==> src/rtl/load_store_unit_pkg.sv <==
// Shared encodings for the load/store unit: funct3 access codes,
// FSM states and the request legality check.
package load_store_unit_pkg;

    localparam logic [2:0] F3_LB  = 3'd0;
    localparam logic [2:0] F3_LH  = 3'd1;
    localparam logic [2:0] F3_LW  = 3'd2;
    localparam logic [2:0] F3_LBU = 3'd4;
    localparam logic [2:0] F3_LHU = 3'd5;
    localparam logic [2:0] F3_SB  = 3'd0;
    localparam logic [2:0] F3_SH  = 3'd1;
    localparam logic [2:0] F3_SW  = 3'd2;

    localparam logic [1:0] SZ_B = 2'd0;
    localparam logic [1:0] SZ_H = 2'd1;
    localparam logic [1:0] SZ_W = 2'd2;

    typedef enum logic [1:0] {
        ST_IDLE = 2'd0,
        ST_BUS  = 2'd1,
        ST_DONE = 2'd2
    } lsu_state_e;

    function automatic logic req_illegal(
        input logic       rd,
        input logic       wr,
        input logic [2:0] f3,
        input logic [1:0] off
    );
        logic bad;
        bad = 1'b0;
        if (rd && wr)
            bad = 1'b1;
        if (rd && !(f3 inside {F3_LB, F3_LH, F3_LW, F3_LBU, F3_LHU}))
            bad = 1'b1;
        if (wr && !(f3 inside {F3_SB, F3_SH, F3_SW}))
            bad = 1'b1;
        if (f3[1:0] == SZ_H && off[0])
            bad = 1'b1;
        if (f3[1:0] == SZ_W && off != 2'b00)
            bad = 1'b1;
        return bad;
    endfunction

endpackage

==> src/rtl/load_store_unit_load_align.sv <==
// Load lane extraction: picks the byte/halfword addressed by off
// out of the bus word and sign- or zero-extends it.
module load_align
    import load_store_unit_pkg::*;
(
    input  logic [31:0] rdata,
    input  logic [1:0]  off,
    input  logic [2:0]  funct3,
    output logic [31:0] data
);

    logic [7:0]  lane_b;
    logic [15:0] lane_h;
    logic        sext;

    always_comb begin
        lane_b = rdata[{off, 3'b000} +: 8];
        lane_h = off[1] ? rdata[31:16] : rdata[15:0];
        // funct3[2] marks the unsigned variants
        sext   = !funct3[2];
        unique case (funct3[1:0])
            SZ_B:    data = {{24{sext & lane_b[7]}}, lane_b};
            SZ_H:    data = {{16{sext & lane_h[15]}}, lane_h};
            default: data = rdata;
        endcase
    end

endmodule

==> src/rtl/load_store_unit.sv <==
// Load/store unit: one bus access at a time, three-state FSM with
// request legality checks, lane steering and a bus timeout.
module load_store_unit
    import load_store_unit_pkg::*;
#(
    parameter int TIMEOUT_CYCLES = 255
) (
    input  logic        clk,
    input  logic        reset,
    input  logic        dmem_read,
    input  logic        dmem_write,
    input  logic [2:0]  funct3,
    input  logic [31:0] addr,
    input  logic [31:0] store_data,
    output logic        bus_req,
    output logic        bus_we,
    output logic [31:0] bus_addr,
    output logic [3:0]  bus_be,
    output logic [31:0] bus_wdata,
    input  logic [31:0] bus_rdata,
    input  logic        bus_ack,
    output logic [31:0] load_data,
    output logic        load_valid,
    output logic        stall,
    output logic        fault
);

    localparam logic [7:0] TO_LIM = 8'(TIMEOUT_CYCLES);

    lsu_state_e  state_q;
    lsu_state_e  state_d;
    logic [7:0]  cnt_q;
    logic [1:0]  off_q;
    logic [2:0]  f3_q;

    logic        req;
    logic        illegal;
    logic        accept;
    logic        reject;
    logic        timeout;
    logic [3:0]  be_d;
    logic [31:0] wdata_d;
    logic [31:0] aligned;

    always_comb begin
        req     = dmem_read | dmem_write;
        illegal = req_illegal(dmem_read, dmem_write,
                              funct3, addr[1:0]);
        accept  = (state_q == ST_IDLE) && req && !illegal;
        reject  = (state_q == ST_IDLE) && req && illegal;
        // an ack in the limit cycle still completes the access
        timeout = (state_q == ST_BUS) && !bus_ack &&
                  (cnt_q + 8'd1 == TO_LIM);
    end

    always_comb begin
        be_d    = 4'hF;
        wdata_d = store_data;
        unique case (funct3[1:0])
            SZ_B: begin
                be_d    = 4'b0001 << addr[1:0];
                wdata_d = {4{store_data[7:0]}};
            end
            SZ_H: begin
                be_d    = addr[1] ? 4'b1100 : 4'b0011;
                wdata_d = {2{store_data[15:0]}};
            end
            default: begin
                be_d    = 4'hF;
                wdata_d = store_data;
            end
        endcase
    end

    always_ff @(posedge clk or negedge reset) begin
        if (!reset)
            state_q <= ST_IDLE;
        else
            state_q <= state_d;
    end

    always_comb begin
        state_d = state_q;
        unique case (state_q)
            ST_IDLE: begin
                if (accept)
                    state_d = ST_BUS;
            end
            ST_BUS: begin
                if (bus_ack)
                    state_d = ST_DONE;
                else if (timeout)
                    state_d = ST_IDLE;
            end
            ST_DONE: state_d = ST_IDLE;
            default: state_d = ST_IDLE;
        endcase
    end

    assign bus_req    = (state_q == ST_BUS);
    assign stall      = accept | bus_req;
    assign load_valid = (state_q == ST_DONE) && !bus_we;

    load_align u_align (
        .rdata  (bus_rdata),
        .off    (off_q),
        .funct3 (f3_q),
        .data   (aligned)
    );

    always_ff @(posedge clk or negedge reset) begin
        if (!reset) begin
            cnt_q     <= 8'd0;
            off_q     <= 2'd0;
            f3_q      <= 3'd0;
            bus_we    <= 1'b0;
            bus_addr  <= 32'd0;
            bus_be    <= 4'd0;
            bus_wdata <= 32'd0;
            load_data <= 32'd0;
            fault     <= 1'b0;
        end else begin
            fault <= reject | timeout;
            if (accept) begin
                cnt_q     <= 8'd0;
                off_q     <= addr[1:0];
                f3_q      <= funct3;
                bus_we    <= dmem_write;
                bus_addr  <= {addr[31:2], 2'b00};
                bus_be    <= be_d;
                bus_wdata <= wdata_d;
            end
            if (state_q == ST_BUS && !bus_ack)
                cnt_q <= cnt_q + 8'd1;
            if (state_q == ST_BUS && bus_ack && !bus_we)
                load_data <= aligned;
        end
    end

endmodule

==> config.mk <==
export PLATFORM = asap7
export DESIGN_NAME = load_store_unit
export DESIGN_NICKNAME = d
export VERILOG_FILES = /design/src/rtl/load_store_unit_pkg.sv /design/src/rtl/load_store_unit_load_align.sv /design/src/rtl/load_store_unit.sv
export SDC_FILE = /design/constraint.sdc
export NUM_CORES = 1
export LEC_CHECK = 0
export BUFFER_PORTS_ARGS = -buffer_cell BUFx2_ASAP7_75t_R
export CAP_MARGIN = 20
export CORE_MARGIN = 0.5
export CORE_UTILIZATION = 55
export CORNER = BC
export CTS_CLUSTER_DIAMETER = 8
export CTS_CLUSTER_SIZE = 14
export DETAILED_ROUTE_END_ITERATION = 10
export PLACE_DENSITY = 0.86
export SETUP_SLACK_MARGIN = 15.0
export SKIP_LAST_GASP = 1
export SYNTH_ARGS = -nofsm -noshare
export SYNTH_HDL_FRONTEND = slang
export SYNTH_SLANG_ARGS = --single-unit
==> constraint.sdc <==
# times in ps, capacitances in fF
create_clock -name clk -period 420 [get_ports clk]
set_input_delay 21 -clock clk [delete_from_list [all_inputs] [get_ports clk]]
set_output_delay 21 -clock clk [all_outputs]
set_load 0.5 [all_outputs]
==> flow_summary_export.csv, run 1 <==
group,metric,value,unit
critical_path,crit_chain,"OA211x2 -> OAI21x1 -> AO211x2 -> BUFx3 -> AO21x1 -> OA21x2",
yosys,postSynthCellCount,667,
sta,fin_ws,136.8,ps
status,status,"complete, no violations",
die,io_pins,209,
drt,vias_per_cell,6.521,
grt,grt_use_total,15.19,%
die,dieArea,192.0,um2
clock_network,numClockSinks,115,
critical_path,path_max_fanout,54,
drt,first_pass_iters,4,
critical_path,critPathKind,"flip-flop to flip-flop",
sta,fmax,3531,MHz
critical_path,slowest_stage,"AO211x2",
die,initial_core_util,55.97,%
drt,wl_m2,709,um
drt,vias,8262,
die,rows,47,
grt,grt_max_degree,85,
power,ir_drop,4.576,mV
yosys,ys_seq_area_share,47.96,%
placed_design,dp_hpwl,1423,um
drt,wl_m3,1227,um
grt,grt_pass1_wl,3738,um
yosys,synthArstFlopShare,100.0,%
power,p_leak,67.48,nW
critical_path,cp_num_buf_inv,1,
clock_network,cts_tree,"built",
sta,hold_viol_final,0,
critical_path,worstPathArrival,329,ps
yosys,synth_top_area_share,47.96,%
clock_network,htreeDepth,4,
critical_path,startpoint_type,"flip-flop",
yosys,synth_seq_cells,115,
sta,setup_viol,0,
sta,setup-tns-final,0,ps
power,p_total,0.002082,W
grt,grt_pass1_vias,7883,
critical_path,cp-startpoint,"state_q[0]",
clock_network,cts_resized,0,
sta,fin_crit_sh,67.43,%
drt,ant_nets,0,
critical_path,slowest_delay,78,ps
sta,relSlewSlack,37.71,%
placed_design,place_ws,127.9,ps
cells_and_area,drive_above_1_share,53.20,%
cells_and_area,fin_nets,1265,
yosys,syn_area_per_cell,0.1363,um2
yosys,synth_area,90.89,um2
drt,drc_errors,0,
drt,routed_wirelength,2353,um
critical_path,r2r-start,"state_q[0]",
cells_and_area,final_cell_mix,"401 x BUFx2, 126 x INVx1, 115 x DFFASRHQNx1, 115 x TIEHIx1, 71 x AND2x2",
sta,fin_crit,283.2,ps
cells_and_area,area.growth.synth_to_final,42.62,%
critical_path,cp_num_cells,6,
yosys,ys.warnings.count,1,
cells_and_area,final_common_cell,"BUFx2",
sta,rsz0062_at_grt,"no",
yosys,synthFlopType,"DFFASRHQNx1",
clock_network,cts-buffers-inserted,17,
critical_path,critPathCaptureType,"flip-flop",
clock_network,cts_buffer_depth,2,
die,coreArea,162.4,um2
drt,m4_length,336,um
clock_network,clk_latency,61,ps
hold_path,hold_class,"input pin to flip-flop",
hold_path,min_path_cells,4,
placed_design,port_buffers,206,
sta,skew,2.937,ps
cells_and_area,antenna_cells,0,
yosys,synth_area_leaders,"DFFASRHQNx1 48%, AND2x2 6.8%, INVx1 6.1%",
critical_path,worstPathRequired,466,ps
flow_run,cap_violations,0,
clock_network,clockRootBuffer,"BUFx4",
yosys,synth.distinct_cells,32,
sta,drv_slew,0,
grt,grt_overflow,0,
placed_design,routabilityCongestion,0.5852,
die,die_height,13.86,um
drt,post_drt_wl_per_cell,1.857,um
power,p_per_area,16060,nW/um2
drt,drt_iter0_drc,196,
die,die_w,13.86,um
sta,max_slew.worst_pin.slew,199.3,ps
yosys,yosysTopAreaCell,"DFFASRHQNx1",
critical_path,reg2reg_slack,137,ps
critical_path,crit_family,"compound AO/OA/AOI/OAI gates",
critical_path,rr_worst_depth,6,
clock_network,clk_pin_slew_worst_paths,10,ps
hold_path,min_from,"store_data[0]",
==> cells in the mapped netlist (2+ instances only) <==
library cell	count
INVx2	2
BUFx2	26
OA21x2	32
OA211x2	19
DFFASRHQNx1	115
AO222x2	7
AO32x1	5
BUFx6f	5
OR3x2	10
AOI21x1	19
OR4x1	3
NOR2x1	7
NAND2x1	40
INVx1	126
OAI21x1	6
AND2x2	71
OR2x2	13
AND3x1	24
AO21x2	34
AOI22x1	15
OR3x1	23
AO21x1	46
BUFx3	8
BUFx4f	3
==> cell type report <==
type / instances / area, um2
clock buffers: 29 / 5.030
clock inverters: 2 / 0.1458
fillers: 720 / 32.78
inverters: 128 / 5.628
multi-input cells: 380 / 37.91
flip-flops and latches: 115 / 43.59
well taps: 94 / 2.741
tie cells: 117 / 5.118
repair buffers: 402 / 29.47
==> routing by layer <==
metal	vias up	global-route usage, %	part of all wire (%)
M2	4324	31.82	30
M1	3032	-	-
M3	778	32.49	52
M4	128	5.939	14
M6	0	0	0
M7	-	0	0
M5	0	3.980	3.4
==> logic make-up (layout without fill, tap and decap cells) <==
group	Yosys count	count (layout)	synth area share (%)
other	2	117	0.09625
buffers and inverters	170	561	10.23
flip-flops	115	115	47.96
AO/OA/AOI/OAI	185	185	22.33
AND/OR/NAND/NOR	195	195	19.38
==> metrics by stage <==
step	utilization [%]	cell area [um2]	hold WS, ps	instances
2_1_floorplan	-	95.92	4.097	782
3_3_place_gp	68.15	110.7	37.92	1047
3_5_place_dp	68.15	110.7	38.35	1047
4_1_cts	79.64	129.3	0.1969	1263
5_1_grt	79.82	129.6	0.07904	1267
6_report	79.82	129.6	1.816	1267
==> timing repair <==
item,4_1_cts,5_1_grt
setup buffers,0,0
hold endpoints to repair,129,6
hold buffers,185,4
setup endpoints to repair,0,0
==> registers in the layout, indices dropped and copies added, names as in the netlist <==
name       flops
bus_addr      30
bus_be         4
bus_wdata     32
bus_we         1
cnt_q          8
f3_q           3
fault          1
load_data     32
off_q          2
state_q        2
==> power by group <==
group / internal (W) / switching, W
Clock: 0.000324 / 0.000168
Combinational: 0.000482 / 0.000369
Sequential: 0.000636 / 0.000102
Total: 0.00144 / 0.000639
==> final timing paths <==
kind                                  to
setup / recovery                cnt_q[6]
hold / removal              bus_wdata[0]
setup reg to reg                cnt_q[6]
hold reg to reg            load_data[10]
max in group asynchronous  bus_wdata[14]
min in group asynchronous  bus_wdata[25]
==> tightest hold or removal path, delay by kind of cell <==
kind                   cells  cell delay (ps)
AOI/OAI and AO/OA          1               14
and+or+nand+nor            1               15
buffers and inverters      2               25
Note: power is estimated with default switching activity, not from simulation.
==> run 2: changes to the inputs <==
Settings changed: CORE_UTILIZATION 55 to 48, PLACE_DENSITY 0.86 to 0.8.
Clock period 420 ps to 245 ps, I/O delays scaled along.
==> run 2 against run 1 <==
  * Die area increased by 13%
  * Clock skew increased by 0.37 ps
  * Critical path depth increased by 2
  * Critical path type unchanged
==> flow_summary_export.csv, run 2 (synthesis gave the netlist of run 1 again) <==
group,metric,value,unit
status,status,"complete, no violations",
drt,vias,8694,
die,die_height,14.76,um
sta,fin_crit_sh,96.13,%
clock_network,clockRootBuffer,"BUFx4",
placed_design,dp.cells,1064,
hold_path,hold_class,"input pin to flip-flop",
drt,vias_per_cell,6.286,
power,p_leak,74.75,nW
cells_and_area,final_cell_mix,"491 x BUFx2, 126 x INVx1, 115 x DFFASRHQNx1, 115 x TIEHIx1, 71 x AND2x2",
grt,m3_usage,27.47,%
flow_run,cap_violations,0,
sta,setup-tns-final,0,ps
clock_network,cts-buffers-inserted,17,
sta,fin_hold_ws,2.226,ps
critical_path,critPathKind,"flip-flop to flip-flop",
critical_path,r2r_end,"bus_wdata[18]",
grt,grt_pass1_vias,7917,
cells_and_area,area.growth.synth_to_final,52.82,%
placed_design,placed_area,112.0,um2
critical_path,startpoint_type,"flip-flop",
hold_path,whs_endpoint,"bus_be[0]",
critical_path,crit_chain,"OA211x2 -> OAI21x1 -> AOI211x1 -> BUFx10 -> OA211x2 -> BUFx2 -> AOI21x1 -> BUFx2",
hold_path,min_from,"funct3[0]",
cells_and_area,reg.largest.list,"bus_wdata: 32 flops, load_data: 32 flops, bus_addr: 30 flops",
clock_network,numClockSinks,115,
critical_path,slowest_stage,"DFFASRHQNx1",
drt,post_drt_wl_per_cell,1.790,um
sta,skew,3.307,ps
drt,routed_wirelength,2476,um
drt,drc_errors,0,
cells_and_area,finalInstanceArea,138.9,um2
sta,fin_crit,235.5,ps
die,initial_core_util,49.09,%
grt,top_usage_layer,"M2",
sta,max_slew.worst_pin.slew,105.0,ps
power,ir_drop,7.508,mV
placed_design,dp_hpwl,1445,um
sta,fin_ws,9.487,ps
cells_and_area,antenna_cells,0,
critical_path,worstPathArrival,281,ps
power,p_per_area,27270,nW/um2
grt,grt_pass1_wl,3655,um
die,dieArea,217.9,um2
grt,m2_usage,28.53,%
sta,relSlewSlack,67.17,%
critical_path,r2r-start,"state_q[1]",
die,die_w,14.76,um
critical_path,worstPathRequired,291,ps
placed_design,routabilityCongestion,0.5881,
grt,grt_overflow,0,
critical_path,slowest_delay,41,ps
sta,setup_viol,0,
clock_network,clk_pin_slew_worst_paths,10,ps
die,rows,50,
sta,fmax,4246,MHz
cells_and_area,final_common_cell,"BUFx2",
cells_and_area,final_cell_count_no_fill,1383,
sta,rsz0062_at_grt,"yes",
grt,m4_usage,5.339,%
hold_path,min_path_cells,5,
grt,grt_max_degree,59,
critical_path,critPathCaptureType,"flip-flop",
grt,grt_use_total,13.23,%
drt,drt_iter0_drc,224,
sta,drv_slew,0,
clock_network,htreeDepth,4,
cells_and_area,fin_nets,1374,
critical_path,rr_worst_depth,8,
placed_design,port_buffers,206,
clock_network,cts_tree,"built",
sta,hold_viol_final,0,
die,coreArea,185.2,um2
drt,first_pass_iters,4,
cells_and_area,drive_above_1_share,57.21,%
die,io_pins,209,
clock_network,clk_latency,61,ps
clock_network,cts_buffer_depth,2,
critical_path,path_max_fanout,58,
critical_path,reg2reg_slack,9,ps
placed_design,place_ws,29.22,ps
drt,ant_nets,0,
[run 2: final cells by class]
cell class                 instances  area, um2
sequential                       115      43.59
fill                             817      46.26
tap                              100      2.916
clock buffer                      28      5.497
timing repair buffer             511      37.92
inverter                         128      5.628
multi-input combinational        380      37.91
tie                              117      5.118
clock inverter                     4     0.3208
[run 2: repair_timing]
action	4_1_cts	5_1_grt
hold buffers	222	61
hold endpoints to repair	220	34
endpoints found under the setup margin	1	9
pin swaps	0	2
setup buffers	3	1
gates resized for setup	0	2
[run 2: per-layer routing]
| metal | routed length [um] | share of wire [%] |
|---|---|---|
| M2 | 769 | 31 |
| M7 | 0 | 0 |
| M3 | 1282 | 52 |
| M4 | 347 | 14 |
| M5 | 77 | 3.1 |
| M6 | 0 | 0 |
[run 2: critical path, delay by kind of cell (launching register included)]
| family | cells | cell delay [ps] |
|---|---|---|
| AO/OA/AOI/OAI | 5 | 106 |
| buffers and inverters | 3 | 59 |
| flip-flops | 1 | 41 |
[run 2: worst max path at each step]
| stage | start | end | slack [ps] | cells past startpoint |
|---|---|---|---|---|
| after floorplan | state_q[0] | bus_wdata[22] | 51 | 7 |
| after global placement | state_q[0] | bus_wdata[27] | 33 | 6 |
| after detailed placement | state_q[0] | bus_wdata[25] | 29 | 6 |
| after CTS | state_q[0] | bus_wdata[23] | 18 | 8 |
| after global routing | state_q[1] | bus_wdata[18] | 7 | 8 |
| final | state_q[1] | bus_wdata[18] | 9 | 8 |
[run 2: per-stage QoR]
step | util, % | total power, W
after floorplan | - | 0.002166
after global placement | 60.51 | 0.002602
after detailed placement | 60.51 | 0.002612
after CTS | 72.54 | 0.003703
after global routing | 75.02 | 0.003898
final | 75.02 | 0.003788
[run 2: power breakdown]
part           leakage [nW]  switching [W]  internal [W]
registers              13.4       0.000172       0.00109
clock network          5.43       0.000303      0.000630
logic                  55.9       0.000674      0.000919
total                  74.7        0.00115       0.00264
